===== src/rtl/net_resolver_reg.sv =====
// Clocked multi-driver net resolver: wire/wor/wand/supply0/supply1 per run-time mode,
// with registered result, saturating contention counter and sticky illegal-mode flag.
module net_resolver_reg #(
  parameter int unsigned WIDTH = 4,
  parameter int unsigned N_DRV = 4,
  parameter int unsigned CNT_W = 8
) (
  input  logic                   clk,
  input  logic                   rst_n,
  input  logic                   in_valid,
  input  logic [2:0]             mode,
  input  logic [N_DRV-1:0]       drv_en,
  input  logic [N_DRV*WIDTH-1:0] drv_data,
  input  logic                   clr_cnt,
  output logic                   out_valid,
  output logic [WIDTH-1:0]       res_data,
  output logic [WIDTH-1:0]       res_z,
  output logic [WIDTH-1:0]       conflict,
  output logic [CNT_W-1:0]       conflict_cnt,
  output logic                   mode_err
);

  localparam logic [2:0] MODE_WIRE = 3'd0;
  localparam logic [2:0] MODE_WOR  = 3'd1;
  localparam logic [2:0] MODE_WAND = 3'd2;
  localparam logic [2:0] MODE_SUP0 = 3'd3;
  localparam logic [2:0] MODE_SUP1 = 3'd4;
  localparam logic [CNT_W-1:0] CNT_MAX = '1;

  logic [WIDTH-1:0] ones_c;
  logic [WIDTH-1:0] zeros_c;
  logic [WIDTH-1:0] data_c;
  logic [WIDTH-1:0] z_c;
  logic [WIDTH-1:0] conf_c;
  logic             reserved_c;

  // Per bit: does any enabled driver push a 1, and does any push a 0.
  always_comb begin
    ones_c  = '0;
    zeros_c = '0;
    for (int i = 0; i < int'(N_DRV); i++) begin
      if (drv_en[i]) begin
        ones_c  = ones_c  |  drv_data[i*WIDTH +: WIDTH];
        zeros_c = zeros_c | ~drv_data[i*WIDTH +: WIDTH];
      end
    end
  end

  // Mode-dependent resolution; reserved modes fall back to wire/tri.
  always_comb begin
    data_c     = '0;
    z_c        = ~(ones_c | zeros_c);
    conf_c     = '0;
    reserved_c = (mode > MODE_SUP1);
    case (mode)
      MODE_WOR: begin
        data_c = ones_c;
      end
      MODE_WAND: begin
        data_c = ones_c & ~zeros_c;
      end
      MODE_SUP0: begin
        data_c = '0;
        z_c    = '0;
      end
      MODE_SUP1: begin
        data_c = '1;
        z_c    = '0;
      end
      default: begin
        conf_c = ones_c & zeros_c;
        data_c = ones_c & ~zeros_c;
      end
    endcase
  end

  // Result registers and valid strobe.
  always_ff @(posedge clk or negedge rst_n) begin
    if (!rst_n) begin
      out_valid <= 1'b0;
      res_data  <= '0;
      res_z     <= '0;
      conflict  <= '0;
    end else begin
      out_valid <= in_valid;
      if (in_valid) begin
        res_data <= data_c;
        res_z    <= z_c;
        conflict <= conf_c;
      end
    end
  end

  // Contention counter and sticky mode error; clear wins over update.
  always_ff @(posedge clk or negedge rst_n) begin
    if (!rst_n) begin
      conflict_cnt <= '0;
      mode_err     <= 1'b0;
    end else if (clr_cnt) begin
      conflict_cnt <= '0;
      mode_err     <= 1'b0;
    end else if (in_valid) begin
      if ((|conf_c) && (conflict_cnt != CNT_MAX))
        conflict_cnt <= conflict_cnt + CNT_W'(1);
      if (reserved_c)
        mode_err <= 1'b1;
    end
  end

endmodule

===== config.mk =====
export PLATFORM = asap7
export DESIGN_NAME = net_resolver_reg
export DESIGN_NICKNAME = d
export VERILOG_FILES = /design/src/rtl/net_resolver_reg.sv
export SDC_FILE = /design/constraint.sdc
export NUM_CORES = 1
export LEC_CHECK = 0
export BUFFER_PORTS_ARGS = -buffer_cell BUFx4_ASAP7_75t_R
export CAP_MARGIN = 20
export CORE_MARGIN = 2
export CORE_UTILIZATION = 40
export CORNER = TC
export CTS_BUF_LIST = BUFx8_ASAP7_75t_R
export DETAILED_ROUTE_END_ITERATION = 10
export PLACE_DENSITY = 0.65
export SYNTH_ARGS = -nofsm -noshare
export SYNTH_HDL_FRONTEND = slang
export SYNTH_SLANG_ARGS = --single-unit

===== constraint.sdc =====
# times in ps, capacitances in fF
create_clock -name clk -period 332 [get_ports clk]
set_input_delay 16.6 -clock clk [delete_from_list [all_inputs] [get_ports clk]]
set_output_delay 16.6 -clock clk [all_outputs]
set_load 1 [all_outputs]

Yosys cells after proc, flatten, opt, wreduce, memory -nomap -nowiden
Index checks and enable logic that the tools add are counted.
{ "op_classes": {"bitwise_logic": 15, "magnitude_cmp": 1, "n_addsub": 1, "div_mod_pow": 0, "reduce_logical": 9, "n_shift": 0, "muxes": 17, "mul": 0, "n_eq_ne": 5} }
{ "ops": {"columns": ["cell", "n"], "rows": [
  ["2-to-1 mux 4 bit", 10],
  ["OR 4 bit", 7],
  ["2-to-1 mux 8 bit", 3],
  ["inverter 4 bit", 6],
  ["case mux 4 bit (3 select lines)", 1],
  ["adder 8 x 1 -> 8 bit, second input constant", 1],
  ["AND 4 bit", 2],
  ["inequality test 8 bit, second input constant", 1],
  ["OR reduction 4 bit", 2],
  ["== test 3 x 2 -> 1 bit, second input constant", 2],
  ["nonzero test 2 bit", 3],
  ["AND reduction 2 bit", 2],
  ["== test 3 x 1 -> 1 bit, second input constant", 1],
  ["== test 3 bit, second input constant", 1],
  ["greater-than comparator 3 bit, second input constant", 1],
  ["2-to-1 mux 1 bit", 3],
  ["OR reduction 2 bit", 1],
  ["logical AND 1 bit", 1]
]} }
{ "totals": {"n_memories": 0, "latch_bits": 0, "inputBits": 27, "word_cells": 54, "reg_bits": 22, "ramBits": 0, "mem_bits_ro": 0, "out_inout_bits": 22} }

Logic depth before layout (Yosys ltp)
Gate-level depths: netlist of the first run.
{ "depth": {"depth_word": 15, "depth_mapped": 8, "ltp_nobuf": 6} }

Worst setup path after synthesis of the first run
OpenSTA, ideal clock, no wires.
{ "synth_path": {"path_type": "flip-flop to flip-flop", "startpoint": "register conflict_cnt[4]", "endpoint": "register conflict_cnt[2]", "path_stages_with_launch": 7, "arrival_ps": 259.6, "required_time_ps": 311.7, "synth_period_minus_slack_ps": 279.9, "setup_slack_ps": 52.1, "cell_sequence": "DFFASRHQNx1 -> OR5x1 -> OR4x1 -> AND2x4 -> INVx2 -> OR3x2 -> AND3x2"} }
{ "synth_via": {"elab_chain_cells": 4} }
{ "synth_rtl": {"columns": ["item", "line_no", "rtl"], "rows": [
  ["from (decl)", "19", "output logic [CNT_W-1:0] conflict_cnt,"],
  ["from (signal assigned)", "104", "conflict_cnt <= conflict_cnt + CNT_W'(1);"],
  ["inequality test 8 bit", "103", "if ((|conf_c) && (conflict_cnt != CNT_MAX))"],
  ["logical AND 1 bit", "103", null],
  ["nonzero test 2 bit (no source line)", null, null],
  ["AND reduction 2 bit (no source line)", null, null]
]} }
Every way passes these cells.
A chain may end at the register's enable or synchronous reset.

Worst setup path after layout of the first run
Ends and elaborated chain as after synthesis.

==> results of run 1 <==
-- what timing repair did --
| action | CTS | global route |
|---|---|---|
| hold endpoints to repair | 20 | 0 |
| setup endpoints to repair | 0 | 0 |
| hold buffers | 3 | 0 |
-- cell type report --
| class | count | share of cell area [%] |
|---|---|---|
| clock buffer | 3 | 1.85 |
| tap | 52 | 5.33 |
| inverter | 42 | 6.51 |
| clock inverter | 1 | 0.205 |
| timing repair buffer | 51 | 18.0 |
| tie | 19 | 2.92 |
| multi-input combinational | 106 | 39.8 |
| sequential | 19 | 25.3 |
-- worst max-delay path by stage --
stage,startpoint,to,depth (start not counted)
after floorplan,conflict_cnt[4],conflict_cnt[2],6
after global placement,conflict_cnt[4],conflict_cnt[2],6
after global routing,conflict_cnt[4],conflict_cnt[2],6
final,conflict_cnt[4],conflict_cnt[2],6
after detailed placement,conflict_cnt[4],conflict_cnt[2],6
after CTS,conflict_cnt[4],conflict_cnt[2],6
-- routing by layer --
layer,vias to the layer above,GRT usage [%],wire length [um]
M3,103,7.60,185
M1,708,-,-
M6,0,0,0
M2,904,10.6,200
M4,18,2.76,63
M5,0,1.53,23
M7,-,0,0
-- stage by stage --
step           utilization [%]  setup slack, ps  area (um2)  instances
2_1_floorplan                -             52.1        22.5        197
3_3_place_gp              54.0             41.6        27.6        286
3_5_place_dp              54.0             39.0        27.6        286
4_1_cts                   55.6             37.3        28.4        293
5_1_grt                   55.6             27.2        28.4        293
6_report                  55.6             36.4        28.4        293
-- worst reg2reg max path, delay by kind of cell (launching register included) --
family	cells	stage delay, ps
buffers and inverters	1	8
flip-flops	1	73
AND/OR/NAND/NOR	5	197
-- flip-flops by register name, summed over array words and instances (netlist names) --
signal        flops
res_z             1
mode_err          1
conflict_cnt      8
conflict          4
res_data          4
out_valid         1
-- where the power goes --
group	total [uW]	switching, uW	internal (uW)
Combinational	66.2	33.2	33.0
Sequential	54.9	3.47	51.5
Clock	53.3	21.8	31.5
Total	174	58.4	116
-- layout by cell type (no fill, tap or decap), drive strengths merged --
cell type / count
OR4: 4
OA211: 1
NAND2: 13
OAI21: 2
BUF: 54
AO22: 4
AOI21: 6
DFFASRHQN: 19
AND2: 2
AND4: 9
OA21: 7
TIEHI: 19
AO31: 1
OR3: 3
AO21: 22
INV: 43
AOI22: 16
NOR2: 7
OR5: 1
AND3: 8
-- cell families (layout without fill, tap and decap cells) --
family / after synthesis / after routing / synth area share, %
AO/OA/AOI/OAI: 59 / 59 / 31.6
buffers and inverters: 53 / 97 / 14.3
flip-flops: 19 / 19 / 33.2
other: 1 / 19 / 0.202
AND/OR/NAND/NOR: 47 / 47 / 20.7
==> metrics, run 1 <==
vias approximately 1700; GRT overflow 0; post-CTS sizing 0; asr flop ratio synth 100%; row cnt 26; drt pass-1 iters 2; leakage between 0.02 and 0.025 uW; Worst path slowest cell DFFASRHQNx1; ant diodes 0; WHS Endpoint conflict_cnt[3]; worst skew pair latency 44 ps; status finished clean; DR iter-0 viols 38; GRT Util Overall between 4 and 5%; Avg Synthesized Cell Area 0.121 um2; #FFs+latches synth 19; CP cell instances OR5x1 > OR4x1 > AND2x4 > INVx2 > OR3x2 > AND3x2; setup violators final 0; proportion of layout cells with a drive suffix above 1 32.4%; Post-Synthesis Cells 179; Clock Tree Root BUFx8; placeable core area a little over 50 um2; crit share post-route between 80% and 90%; Detailed Route WL around 470 um; hold slack 3.32 ps; post-synth cell types 26; synth top area cells DFFASRHQNx1 (33%), AOI22x1 (11%), AO21x1 (8.9%); CTS Buffer Depth 2; Routed Antenna Nets 0; Critical Path AT approximately 320 ps; sequential standard cell area 7.20 um2; # fillers ~290; vias in the first global route roughly 1600; min Tclk post-route 296 ps; GP Congestion 0.528; most frequent cell after synthesis INVx1; setup_tns 0 ps; reg2reg setup slack 36 ps; PnR Total Power 174 uW; max-cap violation count 0; multi-input gate area in the final layout 11.3 um2; starting density of the core 42.3%; Critical Path End Type flip-flop; post-synth top area share 33.2%; # Post-CTS Setup Buffers 0; Die Y 11.4 um; CTS Buf Count 3; H-tree levels 1; Highest Clock Rate between 3000 and 4000 MHz; predominant post-synthesis flop cell DFFASRHQNx1; Seq/Total Area, Yosys 33.2%; slew margin rel. 74.9%; largest net degree at the start of global routing 20; Worst R2R End conflict_cnt[2]; Slew Limit Fails 0; Final Skew 1.76 ps; WP buf/inv 1; CP delay by family, top simple AND/OR/NAND/NOR gates; placed wire-length estimate 410 um; Crit Reg-Reg Startpoint conflict_cnt[4]; PwrDens 6130 mW/mm2; die area 129 um2; WL/cell 1.61 um; worst-margin pin slew 80.4 ps; RSZ-0062 raised after global routing no; min-delay src clr_cnt; reg2reg path depth 6; Final Hold Viols 0; TritonCTS clock tree done; number of remaining DRC errors 0; Post-Syn Area 21.7 um2; Worst Hold Class primary input to flip-flop; number of clock sinks 19; Die Width approximately 11 um; port bufs 48; synth warn 1; num ports just under 50; dominant cell type by area after synthesis DFFASRHQNx1; Hold Path Cell Cnt 3; Slowest Stage Delay on Critical Path ~73 ps; Layout Nets 269; area grow syn2layout 31.2%; peak supply drop 2.42 mV; Clock transition at path regs 15 ps; worst path required time around 360 ps; Worst setup SP type flip-flop; vias per inst 5.91; crit-path max FO 5; top cells by count, synth INVx1 (41), AO21x1 (22), DFFASRHQNx1 (19); critical path type flip-flop to flip-flop; first-pass GRT wire length 762 um
(Power assumes the default switching activity.)
==> run 2: changes to the inputs <==
Clock period 332 ps to 360 ps, I/O delays scaled along.
==> run 2 against run 1 <==
Net effect: non-clock buffer count stayed put; flip-flop and latch count stayed put; combinational power is 7.7% lower; register-to-register slack better by 30 ps; worst setup slack better by 30 ps; clock skew is 0.61 ps higher; sequential share of layout area stayed put; wire length is 0.85% higher; count of clock-buffer cells in the layout stayed put; first-iteration DRC count is 2.6% higher; utilization stayed put; global-route usage hardly changed.
==> metrics, run 2 (synthesized netlist as in run 1, its figures left out) <==
number of clock sinks 19; leakage about 0.022 uW; Highest Clock Rate 3400 MHz; proportion of layout cells with a drive suffix above 1 32.4%; num ports between 40 and 50; Layout Nets 269; starting density of the core 42.3%; worst path required time 389 ps; vias per inst 5.87; biggest regs conflict_cnt (8), conflict (4), res_data (4); TritonCTS clock tree done; peak supply drop 1.51 mV; RSZ-0062 raised after global routing no; critical path type flip-flop to flip-flop; crit share post-route between 80% and 90%; slew margin rel. 74.0%; Clock transition at path regs 16 ps; multi-input gate area in the final layout 11.3 um2; DR iter-0 viols 39; Worst setup SP type flip-flop; Routed Antenna Nets 0; placeable core area 51.2 um2; placed wire-length estimate slightly above 400 um; vias around 1700; Final Skew 2.37 ps; Die Y 11.4 um; Finished Cell Area 28.4 um2; Worst Hold Class primary input to flip-flop; area grow syn2layout 31.2%; max-cap violation count 0; WL/cell approximately 1.6 um; row cnt 26; GP Congestion 0.527; CTS Buffer Depth 2; Final Util 55.6%; Detailed Route WL between 400 and 500 um; worst skew pair latency 45 ps; Clock Tree Root BUFx8; H-tree levels 1; # fillers 303; PwrDens ~5700 mW/mm2; die area 129 um2; vias in the first global route 1622; placed cells about 290; Final Hold Viols 0; setup_tns 0 ps; CTS Buf Count 3; largest register by flop count conflict_cnt; setup violators final 0; max reg flops 8; drt pass-1 iters 4; commonest non-fill, non-tap cell in the layout BUFx4; status finished clean; crit-path max FO 5; port bufs 48; Slew Limit Fails 0; hold slack 4.01 ps; first-pass GRT wire length 768 um; sequential standard cell area ~7 um2; worst-margin pin slew 83.1 ps; final cell count without fillers just under 300; # Post-CTS Setup Buffers 0; number of remaining DRC errors 0; min Tclk post-route 294 ps; Critical Path End Type flip-flop; Critical Path AT 323 ps; most frequent cells in the layout BUFx4 (48), INVx1 (41), AO21x1 (22); GRT Util Overall around 4.6%; Die Width 11.4 um; Area after DPL 27.6 um2; GRT overflow 0; largest net degree at the start of global routing 20; ant diodes 0
-- run 2: critical path: stages (launching register included) --
cell and delay (ps):
DFFASRHQNx1 73, OR5x1 65, OR4x1 56, AND2x4 29, INVx2 8, OR3x2 18
AND3x2 27
-- run 2: power by group --
group | total, uW | switching [uW] | internal, uW
logic | 61.1 | 30.6 | 30.4
registers | 50.6 | 3.14 | 47.4
clock network | 49.1 | 20.0 | 29.1
total | 161 | 53.8 | 107
-- run 2: layout make-up --
cell class	count	share of cell area (%)
clock inverter	1	0.205
clock buffer	3	1.85
inverter	42	6.51
tie	19	2.92
sequential	19	25.3
multi-input combinational	106	39.8
tap	52	5.33
timing repair buffer	51	18.0
-- run 2: through the flow --
step	worst slack (ps)	power, uW
after floorplan	80.1	93.9
after global routing	55.3	167
after CTS	66.3	162
final	66.0	161
after detailed placement	66.3	113
after global placement	69.6	112
-- run 2: worst paths after layout --
check / startpoint / end / slack, ps / cells past startpoint
max: conflict_cnt[4] / conflict_cnt[2] / 66 / 6
min: clr_cnt / conflict_cnt[3] / 4 / 3
max reg2reg: conflict_cnt[4] / conflict_cnt[2] / 66 / 6
min reg2reg: res_z[3] / res_z[3] / 57 / 1
max in group asynchronous: rst_n / conflict[3] / 320 / 3
min in group asynchronous: rst_n / conflict_cnt[4] / 18 / 3
-- run 2: per-layer routing --
metal	GRT usage (%)	wire length (um)	vias up
M1	-	-	708
M2	10.3	196	892
M3	7.97	193	103
M4	2.73	63	18
M5	1.66	22	0
M6	0	0	0
M7	0	0	-
-- run 2: what timing repair did --
item,in CTS,in global routing
endpoints found under the hold margin,20,0
setup endpoints to repair,0,0
hold buffers,3,0
gates resized for setup,0,0
==> run 3: changes to the inputs <==
Clock period 360 ps to 271 ps, I/O delays scaled along.
==> run 3 against run 2 <==
Net effect: cell count grew 2.7%; utilization rose by 1.4 points; worst setup slack got worse by 64 ps; combinational power is 36% higher; die area is the same; clock power grew 33%; non-clock buffer count increased by 8; critical path type unchanged; critical endpoint unchanged; largest power group unchanged.
==> metrics, run 3 (synthesized netlist as in run 1, its figures left out) <==
leakage about 0.023 uW; die area 129 um2; Layout Nets ~280; placed wire-length estimate approximately 420 um; row cnt 26; slew margin rel. 74.6%; Final Hold Viols 0; Critical Path AT a little under 300 ps; DR iter-0 viols 22; largest register by flop count conflict_cnt; PwrDens 7390 mW/mm2; Detailed Route WL approximately 480 um; Worst Hold Class primary input to flip-flop; GRT overflow 0; peak supply drop 2.81 mV; Crit Reg-Reg Startpoint conflict_cnt[0]; Worst path slowest cell DFFASRHQNx1; Final Skew ~2.3 ps; setup ws final 2.14 ps; PnR Total Power roughly 220 uW; WHS Endpoint out_valid; proportion of layout cells with a drive suffix above 1 34.5%; vias roughly 1800; port bufs 48; H-tree levels 1; CP cell instances OR5x1 > OR4x1 > AND2x4 > INVx3 > OR3x2 > AND3x2; ant diodes 0; Worst R2R End conflict_cnt[2]; vias per inst 5.83; placed cells 292; TritonCTS clock tree done; min-delay src in_valid; Area after DPL 28.2 um2; crit-path max FO 5; Die Width 11.4 um; Highest Clock Rate ~3700 MHz; number of clock sinks 19; GP Congestion 0.514; RSZ-0062 raised after global routing yes; biggest regs conflict_cnt (8), conflict (4), res_data (4); num ports between 40 and 50; first-pass GRT wire length 762 um; number of remaining DRC errors 0; dpl ws 4.77 ps; Slew Limit Fails 0; crit share post-route 99.2%; Routed Antenna Nets 0; WL/cell 1.59 um; area grow syn2layout 34.5%; min Tclk post-route ~270 ps; reg2reg path depth 6; Critical Path End Type flip-flop; Worst setup SP type flip-flop; placeable core area 51.2 um2; setup violators final 0; status finished clean; max-cap violation count 0; Clock transition at path regs 16 ps; Hold Path Cell Cnt 2; drt pass-1 iters 4; starting density of the core between 40% and 50%; reg2reg setup slack between 2 and 2.5 ps; GRT Util Overall 4.59%; commonest non-fill, non-tap cell in the layout BUFx4; worst path required time 300 ps; final cell count without fillers 301; CTS Buf Count 3; largest net degree at the start of global routing 20; critical path type flip-flop to flip-flop; most frequent cells in the layout BUFx4 (48), INVx1 (41), AO21x1 (22); worst-margin pin slew approximately 81 ps; max reg flops 8; Clock Tree Root BUFx8; Finished Cell Area 29.1 um2; vias in the first global route roughly 1700; CTS Buffer Depth 2; Slowest Stage Delay on Critical Path 60 ps; worst skew pair latency 45 ps; Die Y approximately 11 um; setup_tns 0 ps
==> run 3: worst max path at each step <==
stage | from | to | slack [ps] | depth (start not counted)
2_1_floorplan | conflict_cnt[3] | conflict_cnt[2] | -2 | 6
3_3_place_gp | conflict_cnt[0] | conflict_cnt[2] | 8 | 6
3_5_place_dp | conflict_cnt[0] | conflict_cnt[2] | 5 | 6
4_1_cts | conflict_cnt[0] | conflict_cnt[2] | 5 | 6
5_1_grt | conflict_cnt[0] | conflict_cnt[2] | -3 | 6
6_report | conflict_cnt[0] | conflict_cnt[2] | 2 | 6
==> run 3: layer usage <==
layer	GRT usage, %	vias to the layer above	routed length, um
M7	0	-	0
M5	2.05	0	26
M1	-	724	-
M4	2.16	21	44
M3	8.45	80	210
M2	9.84	930	197
M6	0	0	0
==> run 3: what timing repair did <==
action                                 4_1_cts  5_1_grt
gates resized for setup                      0        1
hold buffers                                 4        0
setup endpoints to repair                    0        2
endpoints found under the hold margin       21        0
setup buffers                                0        1
==> run 3: power breakdown <==
group | leakage, uW | switching (uW) | internal (uW)
Clock | 0.000767 | 26.6 | 38.6
Combinational | 0.0192 | 41.3 | 41.9
Sequential | 0.00297 | 3.86 | 63.0
==> run 3: worst max-delay path, delay by kind of cell, from the launching register on <==
family	cells	cell delay, ps
buffers and inverters	1	8
flip-flops	1	60
AND/OR/NAND/NOR	5	184
==> run 3: layout make-up <==
class,count,area [um2]
tap,52,1.52
inverter,42,1.87
multi-input combinational,106,11.3
sequential,19,7.20
clock inverter,1,0.0583
clock buffer,3,0.525
fill,321,22.0
timing repair buffer,59,5.80
tie,19,0.831
==> run 3: stage by stage <==
step | util (%) | hold slack (ps)
finish | 56.9 | 8.59
CTS | 56.7 | 9.12
global route | 56.9 | 9.13
global placement | 55.0 | 22.6
floorplan | - | -7.61
detailed placement | 55.0 | 22.8
